===== src/rtl/ps2_host_tx.sv =====
// PS/2 host-to-device transmitter: inhibits the bus, issues a request-to-send and
// clocks one command byte plus odd parity and stop out on the device's clock.
module ps2_host_tx #(
   parameter int INHIBIT_CYCLES = 6000,
   parameter int START_TIMEOUT  = 750000,
   parameter int FRAME_TIMEOUT  = 100000,
   parameter int FILTER_CYCLES  = 4
) (
   input  logic       clock,
   input  logic       reset,
   input  logic [7:0] tx_data,
   input  logic       tx_valid,
   output logic       tx_ready,
   input  logic       PS2_CLK_in,
   input  logic       PS2_DAT_in,
   output logic       ps2_clk_oe,
   output logic       ps2_dat_oe,
   output logic       busy,
   output logic       tx_done,
   output logic       tx_ack_ok,
   output logic       tx_error
);

   localparam int MAX_A  = (START_TIMEOUT > FRAME_TIMEOUT) ? START_TIMEOUT : FRAME_TIMEOUT;
   localparam int MAX_L  = (MAX_A > INHIBIT_CYCLES) ? MAX_A : INHIBIT_CYCLES;
   localparam int CW     = $clog2(MAX_L + 1);
   localparam int FW     = $clog2(FILTER_CYCLES + 1);
   localparam logic [CW-1:0] INH_END   = CW'(INHIBIT_CYCLES - 1);
   localparam logic [CW-1:0] START_END = CW'(START_TIMEOUT - 1);
   localparam logic [CW-1:0] FRAME_END = CW'(FRAME_TIMEOUT - 1);
   localparam logic [FW-1:0] FLT_END   = FW'(FILTER_CYCLES - 1);

   typedef enum logic [2:0] {
      S_IDLE, S_INHIBIT, S_START, S_REQ, S_SHIFT, S_WAIT_IDLE, S_DONE, S_ERR
   } state_t;

   state_t          state, state_next;
   logic            clk_s1, clk_s, dat_s1, dat_s;
   logic            clk_f, clk_f_d, fall;
   logic [FW-1:0]   fcnt;
   logic [CW-1:0]   cnt;
   logic [3:0]      bitcnt;
   logic [7:0]      data_q;
   logic            parity_q, ack_q;
   logic [9:0]      frame_bits;
   logic            clk_oe_d, dat_oe_d;

   // Pad synchronisers and CLK stability filter; idle bus level is high.
   always_ff @(posedge clock) begin
      if (reset) begin
         clk_s1  <= 1'b1;
         clk_s   <= 1'b1;
         dat_s1  <= 1'b1;
         dat_s   <= 1'b1;
         clk_f   <= 1'b1;
         clk_f_d <= 1'b1;
         fcnt    <= '0;
      end else begin
         clk_s1  <= PS2_CLK_in;
         clk_s   <= clk_s1;
         dat_s1  <= PS2_DAT_in;
         dat_s   <= dat_s1;
         clk_f_d <= clk_f;
         if (clk_s == clk_f) begin
            fcnt <= '0;
         end else if (fcnt == FLT_END) begin
            clk_f <= clk_s;
            fcnt  <= '0;
         end else begin
            fcnt <= fcnt + 1'b1;
         end
      end
   end

   assign fall       = clk_f_d & ~clk_f;
   assign frame_bits = {1'b1, parity_q, data_q};

   // State register plus the registered pad enables.
   always_ff @(posedge clock) begin
      if (reset) begin
         state      <= S_IDLE;
         ps2_clk_oe <= 1'b0;
         ps2_dat_oe <= 1'b0;
      end else begin
         state      <= state_next;
         ps2_clk_oe <= clk_oe_d;
         ps2_dat_oe <= dat_oe_d;
      end
   end

   always_comb begin
      state_next = state;
      case (state)
         S_IDLE:      if (tx_valid) state_next = S_INHIBIT;
         S_INHIBIT:   if (cnt == INH_END) state_next = S_START;
         S_START:     state_next = S_REQ;
         S_REQ: begin
            if (fall)                    state_next = S_SHIFT;
            else if (cnt == START_END)   state_next = S_ERR;
         end
         S_SHIFT: begin
            if (fall && bitcnt == 4'd10) state_next = S_WAIT_IDLE;
            else if (cnt == FRAME_END)   state_next = S_ERR;
         end
         S_WAIT_IDLE: begin
            if (clk_f && dat_s)          state_next = S_DONE;
            else if (cnt == FRAME_END)   state_next = S_ERR;
         end
         S_DONE:      state_next = S_IDLE;
         S_ERR:       state_next = S_IDLE;
         default:     state_next = S_IDLE;
      endcase
   end

   // Next values of the pad enables are decoded from the state being entered.
   always_comb begin
      clk_oe_d  = (state_next == S_INHIBIT) || (state_next == S_START);
      dat_oe_d  = 1'b0;
      case (state_next)
         S_START, S_REQ: dat_oe_d = 1'b1;
         S_SHIFT: begin
            dat_oe_d = ps2_dat_oe;
            if (state == S_SHIFT && fall && bitcnt <= 4'd9) dat_oe_d = ~frame_bits[bitcnt];
         end
         default: dat_oe_d = 1'b0;
      endcase
      tx_ready  = (state == S_IDLE);
      busy      = (state != S_IDLE);
      tx_done   = (state == S_DONE);
      tx_ack_ok = (state == S_DONE) && ack_q;
      tx_error  = (state == S_ERR);
   end

   // The frame timer keeps running from SHIFT into WAIT_IDLE; any other transition restarts it.
   always_ff @(posedge clock) begin
      if (reset) begin
         data_q   <= '0;
         parity_q <= 1'b0;
         ack_q    <= 1'b0;
         bitcnt   <= '0;
         cnt      <= '0;
      end else begin
         if (state == S_IDLE && tx_valid) begin
            data_q   <= tx_data;
            parity_q <= ~^tx_data;
            ack_q    <= 1'b0;
         end
         if (state == S_REQ && fall)
            bitcnt <= '0;
         else if (state == S_SHIFT && fall && bitcnt != 4'd11)
            bitcnt <= bitcnt + 1'b1;
         if (state == S_SHIFT && fall && bitcnt == 4'd10)
            ack_q <= ~dat_s;
         if (state != state_next && !(state == S_SHIFT && state_next == S_WAIT_IDLE))
            cnt <= '0;
         else if (cnt != '1)
            cnt <= cnt + 1'b1;
      end
   end

endmodule


===== config.mk =====
export PLATFORM = asap7
export DESIGN_NAME = ps2_host_tx
export DESIGN_NICKNAME = d
export VERILOG_FILES = /design/src/rtl/ps2_host_tx.sv
export SDC_FILE = /design/constraint.sdc
export NUM_CORES = 1
export LEC_CHECK = 0
export ABC_CLOCK_PERIOD_IN_PS = 300
export BUFFER_PORTS_ARGS = -buffer_cell BUFx3_ASAP7_75t_R
export CAP_MARGIN = 15
export CORE_MARGIN = 2.5
export CORE_UTILIZATION = 30
export CORNER = TC
export CTS_CLUSTER_DIAMETER = 5
export DETAILED_ROUTE_END_ITERATION = 6
export HOLD_SLACK_MARGIN = 3.0
export PLACE_DENSITY = 0.48
export SKIP_CTS_REPAIR_TIMING = 1
export SYNTH_ARGS = -nofsm -noshare
export SYNTH_HDL_FRONTEND = slang
export SYNTH_SLANG_ARGS = --single-unit

===== constraint.sdc =====
# times in ps, capacitances in fF
create_clock -name clock -period 300 [get_ports clock]
set_input_delay 45 -clock clock [delete_from_list [all_inputs] [get_ports clock]]
set_output_delay 45 -clock clock [all_outputs]
set_load 2 [all_outputs]

Yosys cells after proc, flatten, opt, wreduce, memory -nomap -nowiden
Cells that the tools add are included.

Memories: 0. Input bits: 13. Bits in read-only memories: 0. Register bits: 48. Logic and storage cells: 84. Latch bits: 0. Memory bits (writable): 0.

Magnitude comparators: 2. Bitwise gates (word level): 5. Shift operators: 0. Multiply operators: 0. Add/sub/neg operators: 3. Div/mod/pow operators: 0. Reductions and logical operators: 23. Mux-type cells: 14. Eq/ne operators: 22.

Operators by type and width (number): $mux W3 (7); $pmux W3 S7 (1); $add A20 B1 Y20 const B (1); $eq A20 B13 Y1 const B (1); $eq A20 B17 Y1 const B (1); $eq A20 B20 Y1 const B (1); $ne A20 B20 Y1 const B (1); $eq A3 B3 Y1 const B (6); $eq A3 B2 Y1 const B (5); $logic_and A1 B1 Y1 (11); $reduce_or A2 Y1 (4); $reduce_xnor A8 Y1 (1); $eq A3 B1 Y1 const B (2); $lt A4 B5 Y1 const B (1); $add A4 B1 Y4 const B (1); $bmux W1 S4 (1); $eq A4 B4 Y1 const B (1); $le A4 B4 Y1 const B (1); $mux W1 (4); $ne A4 B4 Y1 const B (1); $not A1 Y1 (4); $add A3 B1 Y3 const B (1); $logic_not A3 Y1 (1); $ne A3 B3 Y1 (1); other kinds (10) (10).

Longest topological paths before layout
Gate-level depths: netlist (run 1).

Word-level depth: 10. Mapped depth: 8. Gate-level depth less buffers: 6.

Worst setup path after synthesis (run 1)
No wires, ideal clock.

Path type: reg-to-reg. Start: register cnt[12]. End: register cnt[19]. Arrival time: 336.3 ps. Cell stages (with the launch flop): 8. Buffers on the path: 1. Clock period less this slack: 343.1 ps. Slack: -43.1 ps. Cell sequence: DFFHQNx1 -> OR3x2 -> OR5x1 -> OR5x1 -> OA211x2 -> OA211x2 -> BUFx6f -> OA211x2.

Cells in the longest elaborated chain, start to end: 9.

Ends and longest elaborated chain: start, declared (line 41) `logic [CW-1:0] cnt;`; start signal, assigned (line 157) `cnt <= cnt + 1'b1;`; $eq A20 B20 Y1 / $eq A20 B17 Y1 (equally long branches) (line 99, 103, 107); $mux W3 (on tied branches) (line 99, 103, 107); $mux W3 (on tied branches) (line 98, 102, 106); $pmux W3 S7 (line 93) `case (state)`; $eq A3 B3 Y1 (line 154) `if (state != state_next && !(state == S_SHIFT && state_next == S_WAIT_IDLE))`; $logic_and A1 B1 Y1 (line 154); $logic_not A1 Y1 (line 154); $logic_and A1 B1 Y1 (line 154); $reduce_or A2 Y1 (no source line).

Parallel ways exist; a longest one is shown, timed or not. A chain may end at the register's enable or synchronous reset.

Worst setup path in the final report (run 1)
Start: register cnt[14]. End: register cnt[16].

Same word-level chain as after synthesis.

==> results.json, run 1 <==
{
  "outcome": "complete, but fails checks",
  "violations": "negative setup slack",
  "hold_depth": 2,
  "setup-violations-final": 22,
  "yosysTopAreaCell": "DFFHQNx1",
  "critical_path.top_delay_family": "compound AO/OA/AOI/OAI gates",
  "synthTopCellsByArea": "DFFHQNx1 34%, OA211x2 8.8%, NAND2x1 5.9%",
  "ys_top_cells_by_count": "48 x DFFHQNx1, 31 x OA211x2, 30 x INVx1, 28 x NAND2x1, 19 x AND3x1",
  "dr.pass1.iters": 3,
  "clk_pin_slew_ps": 30,
  "rows": 42,
  "leakage_nw": 58.34,
  "slew_headroom": 0.8014,
  "finalSetupTns_ps": -314.7,
  "fin_nets": 432,
  "grt-ovfl-total": 0,
  "hp-class": "input port to flip-flop",
  "tightestPinTransition_ps": 63.56,
  "die_h_microns": 16.73,
  "vias": 3282,
  "max_freq_ghz": 3.125,
  "hpwlAfterDp_microns": 666.3,
  "syn_to_final_growth_pct": 29.16,
  "avgSynthCellArea_sq_um": 0.1269,
  "start_util": 0.3118,
  "port_buffers": 19,
  "slowest_delay_ps": 58,
  "skew_ps": 4.637,
  "syn-num-nets": 338,
  "cp-start-kind": "flip-flop",
  "crit_arrival_ps": 378,
  "synth.most_common_cell": "DFFHQNx1",
  "critPathMaxFanout": 5,
  "drc": 0,
  "track_usage": 0.03853,
  "post_drt_wl_per_cell_microns": 1.845,
  "setup_ws_ps": -20.00,
  "yosysSeqAreaShare": 0.3393,
  "first_global_vias": 2920,
  "finalCritPeriodShare": 1.067,
  "synth-seq-cells": 48,
  "ioPinCount": 20,
  "clock_latency_ps": 62,
  "grt_max_degree": 37,
  "final_core_util": 0.4028,
  "finalCriticalPeriod_ps": 320.0,
  "reg2reg_slack_ps": -20,
  "synthDistinctLibCells": 25,
  "hold_ws_ps": 12.56,
  "multi_input_area_sq_um": 25.00,
  "cp_num_buf_inv": 0,
  "fillers": 679,
  "ant_nets": 0,
  "synthArstFlopShare": 0,
  "hold_viol": 0,
  "layout-drive-gt1-share": 0.4952,
  "synthCells": 325,
  "cts_buffers": 5,
  "worstRegToRegCells": 6,
  "cts-htree-levels": 2,
  "whs_endpoint": "data_q[2]$_SDFFE_PP0P_",
  "synth_area_sq_um": 41.25,
  "crit_type": "flip-flop to flip-flop",
  "cts_buffer_depth": 2,
  "critPathSlowestCell": "DFFHQNx1",
  "dpl_worst_slack_ps": -41.45,
  "drt_first_iter_violations": 103,
  "grt_pass1_wl_microns": 1409,
  "required_ps": 358,
  "core_area_sq_um": 132.3,
  "cp_common_cell": "OA211x2",
  "gp_congestion": 0.5465,
  "synth_flop_cell": "DFFHQNx1",
  "clock-sinks": 48,
  "viasPerCell": 6.512,
  "drv_cap": 0,
  "power_density_mw_per_mm2": 7379,
  "max-vdd-ir-drop_uv": 3052,
  "ys_warn_count": 1,
  "dieArea_sq_um": 279.7,
  "clk_root_buffer_cell": "BUFx4",
  "reg2reg_to": "cnt[16]$_SDFFE_PP0P_",
  "synth_top_area_frac": 0.3393,
  "diodes": 0,
  "hp-start": "tx_data[2]",
  "maxSlewViolCount": 0,
  "rsz0062_at_grt": "true",
  "wl_microns": 930,
  "p_total_mw": 0.3931,
  "cts_tree": "built",
  "crit_chain": "OR3x2, OR5x1, OR5x1, OA211x2, OA211x2, OA211x2",
  "regArea_sq_um": 14.00,
  "die_x_microns": 16.73,
  "critical_path.endpoint_type": "flip-flop",
  "r2r_start": "cnt[14]$_SDFFE_PP0P_"
}
[worst max path at each step]
stage | start | endpoint | slack [ps] | depth (start not counted)
after floorplan | cnt[12]$_SDFFE_PP0P_ | cnt[19]$_SDFFE_PP0P_ | -39 | 7
after global placement | cnt[14]$_SDFFE_PP0P_ | cnt[15]$_SDFFE_PP0P_ | -36 | 6
after detailed placement | cnt[14]$_SDFFE_PP0P_ | cnt[15]$_SDFFE_PP0P_ | -41 | 6
after CTS | cnt[14]$_SDFFE_PP0P_ | cnt[13]$_SDFFE_PP0P_ | -47 | 6
after global routing | cnt[14]$_SDFFE_PP0P_ | cnt[16]$_SDFFE_PP0P_ | -27 | 6
final | cnt[14]$_SDFFE_PP0P_ | cnt[16]$_SDFFE_PP0P_ | -20 | 6
[report_power, final]
group / switching, mW / leakage (nW) / internal, mW
registers: 0.00324 / 10.6 / 0.195
logic: 0.0258 / 46.2 / 0.0323
clock network: 0.0694 / 1.54 / 0.0672
[placed cells by master (no fill, tap or decap)]
master / Yosys / layout
OAI21x1: 11 / 11
NOR2x1: 15 / 15
XOR2x2: 6 / 6
AND3x4: 0 / 1
BUFx4: 0 / 5
AND5x1: 3 / 1
AND4x1: 8 / 8
AND5x2: 0 / 2
OR3x2: 1 / 1
AOI21x1: 3 / 3
XNOR2x2: 14 / 14
NOR3x1: 3 / 3
DFFHQNx1: 48 / 48
AND3x2: 0 / 1
OA211x2: 31 / 34
OR5x1: 9 / 9
AND2x2: 9 / 9
NAND2x1: 28 / 28
OR3x1: 17 / 17
INVx3: 0 / 1
INVx6: 0 / 1
BUFx4f: 0 / 1
AO21x1: 7 / 7
BUFx24: 0 / 1
OR4x1: 15 / 15
INVx1: 30 / 30
BUFx2: 15 / 3
BUFx6f: 4 / 5
OA21x2: 13 / 13
AND3x1: 19 / 17
AO31x2: 3 / 3
BUFx3: 1 / 95
OR2x2: 12 / 12
[per-stage QoR]
step                cell area (sq um)  std cells
floorplan                       41.26        325
global placement                50.30        482
detailed placement              50.30        482
CTS                             51.44        490
global route                    53.28        504
finish                          53.28        504
[logic make-up after synthesis]
| logic type | count (synthesis) | synth area share |
|---|---|---|
| xor gates and xnor gates | 20 | 0.07777 |
| and+or+nand+nor | 139 | 0.3171 |
| buffers and inverters | 50 | 0.07458 |
| AOI/OAI and AO/OA | 68 | 0.1912 |
| DFF | 48 | 0.3393 |
[worst register-to-register path: cells and delay by family (launching register included)]
family	cells	stage delay [ps]
DFF	1	58
AOI/OAI and AO/OA	3	132
and+or+nand+nor	3	128
[flip-flops by register name, summed over array words and instances (netlist names)]
register,cells
clk_s,1
state,3
ps2_clk_oe,1
clk_f_d,1
bitcnt,4
clk_s1,1
ack_q,1
parity_q,1
ps2_dat_oe,1
fcnt,3
clk_f,1
dat_s1,1
cnt,20
data_q,8
dat_s,1
[final cells by class]
cell class	instances	share of cell area
clock buffers	6	0.01779
multi-input cells	230	0.4693
clock inverters	2	0.003558
inverters	30	0.02463
flip-flops and latches	48	0.2627
repair buffers	104	0.1760
well taps	84	0.04598
[routing by layer]
metal	wire [microns]	track usage	vias up
M3	432	0.07208	93
M1	-	-	1345
M4	48	0.01478	22
M7	0	0	-
M5	26	0.01162	0
M2	422	0.08876	1822
M6	0	0	0
(Power assumes the default switching activity.)
==> inputs of run 2 (changes only) <==
- ABC_CLOCK_PERIOD_IN_PS: 300 -> 410
- BUFFER_PORTS_ARGS: -buffer_cell BUFx3_ASAP7_75t_R -> default
- DONT_BUFFER_PORTS: default -> 1
- PLACE_DENSITY: 0.48 -> 0.45
- TNS_END_PERCENT: default -> 5
- clock period: 300 -> 410 ps (I/O delays scaled with it)
==> run 2 against run 1 <==
Against the previous run:
- the flow now finishes without violations
- cell area fell by 17%
- clock power fell by 44%
- wire length shrank 8.1%
- register-to-register slack better by 53 ps
- worst hold slack worse by 1.6 ps
- clock skew increased by 0.93 ps
- combinational power down 47%
- critical path depth unchanged
- sequential cell count did not move
- final cell count fell by 18%
==> results.json, run 2 (synthesis gave the netlist of run 1 again) <==
{
  "outcome": "complete, no violations",
  "diodes": 0,
  "p_sw_mw": 0.06867,
  "hold_depth": 1,
  "first_global_vias": 2663,
  "cts_buffer_depth": 2,
  "combPwrFrac": 0.122,
  "setup_ws_ps": 32.83,
  "syn_to_final_growth_pct": 7.741,
  "hpwlAfterDp_microns": 624.6,
  "grt_max_degree": 23,
  "vias": 2864,
  "grt_pass1_wl_microns": 1328,
  "die_x_microns": 16.73,
  "dieArea_sq_um": 279.7,
  "max-vdd-ir-drop_uv": 1569,
  "mostFrequentLayoutCells": "48 x DFFHQNx1, 31 x OA211x2, 30 x INVx1",
  "cts_tree": "built",
  "tightestPinTransition_ps": 107.0,
  "cts_buffers": 5,
  "whs_endpoint": "data_q[0]$_SDFFE_PP0P_",
  "internal_power_mw": 0.1849,
  "finalSetupTns_ps": 0,
  "top_register": "cnt",
  "worstRegToRegCells": 6,
  "skew_ps": 5.570,
  "wl_microns": 855,
  "clk_pin_slew_ps": 32,
  "pwr-share-clk": 0.303,
  "clock-sinks": 48,
  "port_buffers": 0,
  "layout_commonest_cell": "DFFHQNx1",
  "ant_nets": 0,
  "cts-htree-levels": 2,
  "die_h_microns": 16.73,
  "critPathMaxFanout": 20,
  "crit_type": "flip-flop to flip-flop",
  "r2r_start": "cnt[13]$_SDFFE_PP0P_",
  "largest_reg_flops": 20,
  "viasPerCell": 6.901,
  "start_util": 0.3118,
  "clk_root_buffer_cell": "BUFx4",
  "slew_headroom": 0.6656,
  "layout-drive-gt1-share": 0.3474,
  "dpl_worst_slack_ps": 39.81,
  "reg2reg_slack_ps": 33,
  "hp-class": "input port to flip-flop",
  "track_usage": 0.03716,
  "core_area_sq_um": 132.3,
  "grt-ovfl-total": 0,
  "post_drt_wl_per_cell_microns": 2.060,
  "dr.pass1.iters": 3,
  "hold_viol": 0,
  "gp_congestion": 0.5273,
  "fillers": 662,
  "clock_latency_ps": 62,
  "crit_arrival_ps": 434,
  "fin_nets": 343,
  "drv_cap": 0,
  "hp-start": "tx_data[0]",
  "p_seq_frac": 0.574,
  "power_density_mw_per_mm2": 5707,
  "maxSlewViolCount": 0,
  "required_ps": 467,
  "switching_share": 0.2708,
  "rows": 42,
  "max_freq_ghz": 2.651,
  "reg_top3": "cnt x20, data_q x8, bitcnt x4",
  "rsz0062_at_grt": "false",
  "drt_first_iter_violations": 37,
  "ioPinCount": 20,
  "drc": 0,
  "critical_path.endpoint_type": "flip-flop",
  "cp-start-kind": "flip-flop",
  "finalCriticalPeriod_ps": 377.2,
  "reg2reg_to": "cnt[9]$_SDFFE_PP0P_",
  "finalCritPeriodShare": 0.9199,
  "setup-violations-final": 0,
  "leakage_nw": 40.50
}
run 2: metal layers:
layer	up-vias	wire length [microns]	track usage
M7	-	0	0
M6	0	0	0
M5	0	40	0.01607
M4	22	44	0.01450
M3	89	380	0.06719
M2	1595	390	0.08395
M1	1158	-	-
run 2: metrics by stage:
| step | utilization | instances | area, sq um | hold WS (ps) | total power, mW |
|---|---|---|---|---|---|
| 2_1_floorplan | - | 325 | 41.25 | 45.68 | 0.1812 |
| 3_3_place_gp | 0.3269 | 404 | 43.24 | 46.27 | 0.1819 |
| 3_5_place_dp | 0.3269 | 404 | 43.24 | 46.02 | 0.1820 |
| 4_1_cts | 0.3343 | 412 | 44.22 | -13.87 | 0.2561 |
| 5_1_grt | 0.3360 | 415 | 44.44 | 5.861 | 0.2629 |
| 6_report | 0.3360 | 415 | 44.44 | 10.98 | 0.2536 |
run 2: final cells by class:
type | instances | area, sq um | area share
clock buffers | 5 | 0.5103 | 0.01148
clock inverters | 3 | 0.4666 | 0.01050
inverters | 30 | 1.312 | 0.02953
multi-input cells | 227 | 24.17 | 0.5440
flip-flops and latches | 48 | 14.00 | 0.3150
well taps | 84 | 2.449 | 0.05512
repair buffers | 18 | 1.531 | 0.03445
run 2: power by group through the flow:
| stage | registers (mW) | logic (mW) | clock network, mW |
|---|---|---|---|
| floorplan | 0.151 | 0.0298 | 0 |
| global placement | 0.152 | 0.0301 | 0 |
| detailed placement | 0.152 | 0.0303 | 0 |
| CTS | 0.146 | 0.0304 | 0.0800 |
| global route | 0.146 | 0.0328 | 0.0841 |
| finish | 0.146 | 0.0310 | 0.0769 |
run 2: worst max-delay path: stages, from the launching register on:
cell and delay [ps]:
DFFHQNx1 69, OR3x2 47, OR5x1 47, OR5x1 54, OA211x2 39, OA211x2 65, OA211x2 47
run 2: worst max-delay path by stage:
stage                         start                   end  cells past startpoint
3_5_place_dp   cnt[13]$_SDFFE_PP0P_   cnt[1]$_SDFFE_PP0P_                      6
3_3_place_gp   cnt[13]$_SDFFE_PP0P_  cnt[11]$_SDFFE_PP0P_                      6
6_report       cnt[13]$_SDFFE_PP0P_   cnt[9]$_SDFFE_PP0P_                      6
4_1_cts        cnt[13]$_SDFFE_PP0P_  cnt[10]$_SDFFE_PP0P_                      6
2_1_floorplan  cnt[12]$_SDFFE_PP0P_  cnt[19]$_SDFFE_PP0P_                      7
5_1_grt        cnt[13]$_SDFFE_PP0P_  cnt[10]$_SDFFE_PP0P_                      6
==> inputs of run 3 (changes only) <==
- CORE_ASPECT_RATIO: default -> 1.2
- SETUP_SLACK_MARGIN: default -> 20.0
==> run 3 against run 2 <==
Against the previous run:
- cell area up 0.46%
- setup slack worse by 4.8 ps
- clock power up 13%
- clock skew up 0.16 ps
- sequential share of layout area down 0.14 points
- final cell count up 1.9%
- die area up 0.17%
- sequential cell count unchanged
- register-to-register slack worse by 5 ps
- total power up 4.0%
- non-clock buffer count unchanged
- global-route usage down 0.12 points
- critical endpoint is now cnt[4]$_SDFFE_PP0P_
==> results.json, run 3 (synthesis gave the netlist of run 1 again) <==
{
  "outcome": "complete, no violations",
  "setup_ws_ps": 28.00,
  "worstSetupStartpoint": "cnt[13]$_SDFFE_PP0P_",
  "gr-usage-m2": 0.07458,
  "hold_ws_ps": 5.717,
  "die_h_microns": 17.84,
  "clk_root_buffer_cell": "BUFx4",
  "clock_latency_ps": 60,
  "m4WireLength_microns": 87,
  "vias": 2886,
  "dpl_worst_slack_ps": 36.65,
  "clk_pin_slew_ps": 31,
  "post_drt_wl_per_cell_microns": 2.021,
  "drt_first_iter_violations": 60,
  "drc": 0,
  "grt_pass1_wl_microns": 1320,
  "top_register": "cnt",
  "critical_path.top_delay_family": "simple AND/OR/NAND/NOR gates",
  "start_util": 0.3122,
  "cts-htree-levels": 2,
  "hold_viol": 0,
  "finalSetupTns_ps": 0,
  "ioPinCount": 20,
  "layout-drive-gt1-share": 0.3474,
  "tightestPinTransition_ps": 85.75,
  "first_global_vias": 2584,
  "critical_path.endpoint_type": "flip-flop",
  "crit_cells": 6,
  "rsz0062_at_grt": "false",
  "leakage_nw": 40.80,
  "rows": 46,
  "finalCriticalPeriod_ps": 382.0,
  "viasPerCell": 6.823,
  "core_area_sq_um": 132.1,
  "clock-sinks": 48,
  "reg_top3": "cnt x20, data_q x8, bitcnt x4",
  "gp_congestion": 0.5479,
  "cp_common_cell": "OA211x2",
  "port_buffers": 0,
  "largest_reg_flops": 20,
  "slowest_delay_ps": 69,
  "worstRegToRegCells": 6,
  "syn_to_final_growth_pct": 8.236,
  "cts_tree": "built",
  "max_freq_ghz": 2.618,
  "grt-ovfl-total": 0,
  "grt.m3_usage": 0.07258,
  "cp-start-kind": "flip-flop",
  "ant_nets": 0,
  "reg2reg_to": "cnt[4]$_SDFFE_PP0P_",
  "wl_microns": 855,
  "skew_ps": 5.730,
  "fin_nets": 343,
  "layout_commonest_cell": "DFFHQNx1",
  "drv_cap": 0,
  "maxSlewViolCount": 0,
  "grt-busiest-layer": "M2",
  "dieArea_sq_um": 280.2,
  "required_ps": 465,
  "power_density_mw_per_mm2": 5907,
  "cts_buffer_depth": 2,
  "crit_chain": "OR3x2, OR5x1, OR5x1, OA211x2, OA211x2, OA211x2",
  "finalCritPeriodShare": 0.9317,
  "dr.pass1.iters": 4,
  "critPathSlowestCell": "DFFHQNx1",
  "max-vdd-ir-drop_uv": 1967,
  "cts_buffers": 5,
  "die_x_microns": 15.70,
  "mostFrequentLayoutCells": "48 x DFFHQNx1, 31 x OA211x2, 30 x INVx1",
  "diodes": 0,
  "use_m4": 0.01901,
  "setup-violations-final": 0,
  "crit_type": "flip-flop to flip-flop",
  "hpwlAfterDp_microns": 625.8,
  "slew_headroom": 0.7320,
  "crit_arrival_ps": 437,
  "track_usage": 0.03598,
  "grt_max_degree": 25,
  "critPathMaxFanout": 20,
  "cp_num_buf_inv": 0,
  "p_total_mw": 0.2637,
  "r2r_start": "cnt[13]$_SDFFE_PP0P_",
  "drt-m2-wl_microns": 335,
  "hp-class": "input port to flip-flop",
  "dr_wl_m3_microns": 421,
  "reg2reg_slack_ps": 28,
  "cp-endpoint": "cnt[4]$_SDFFE_PP0P_"
}
## run 3: final cells by class
class	instances	area, sq um
Inverter	30	1.312
Clock inverter	1	0.1166
Sequential cell	48	14.00
Multi-Input combinational cell	227	24.17
Tap cell	92	2.683
Timing Repair Buffer	18	1.531
Clock buffer	7	0.8311
Fill cell	665	87.48
## run 3: worst min path at each step
stage	startpoint	endpoint	slack (ps)	depth (start not counted)
CTS	reset	ack_q$_SDFFE_PP0P_	-11	1
finish	reset	dat_s1$_SDFF_PP1_	6	1
detailed placement	dat_s1$_SDFF_PP1_	dat_s$_SDFF_PP1_	46	1
global route	reset	clk_s1$_SDFF_PP1_	3	1
global placement	dat_s1$_SDFF_PP1_	dat_s$_SDFF_PP1_	46	1
floorplan	clk_s1$_SDFF_PP1_	clk_s$_SDFF_PP1_	46	1
## run 3: layer usage
layer  vias up  part of all wire
M1        1158                 -
M2        1600              0.39
M3         120              0.49
M4           8              0.10
M5           0             0.012
M6           0                 0
M7           -                 0
## run 3: metrics by stage
stage,cells,cell area (sq um),util
after global placement,411,43.39,0.3284
after detailed placement,411,43.39,0.3284
after CTS,419,44.34,0.3356
final,423,44.64,0.3379
after floorplan,325,41.25,-
after global routing,423,44.64,0.3379
## run 3: power breakdown
group | internal (mW) | total, mW | switching (mW)
Combinational | 0.0161 | 0.0304 | 0.0144
Sequential | 0.143 | 0.146 | 0.00338
Clock | 0.0387 | 0.0872 | 0.0485
## run 3: worst register-to-register path: stages (launching register included)
cell      delay [ps]
DFFHQNx1          69
OR3x2             47
OR5x1             50
OR5x1             55
OA211x2           40
OA211x2           63
OA211x2           55
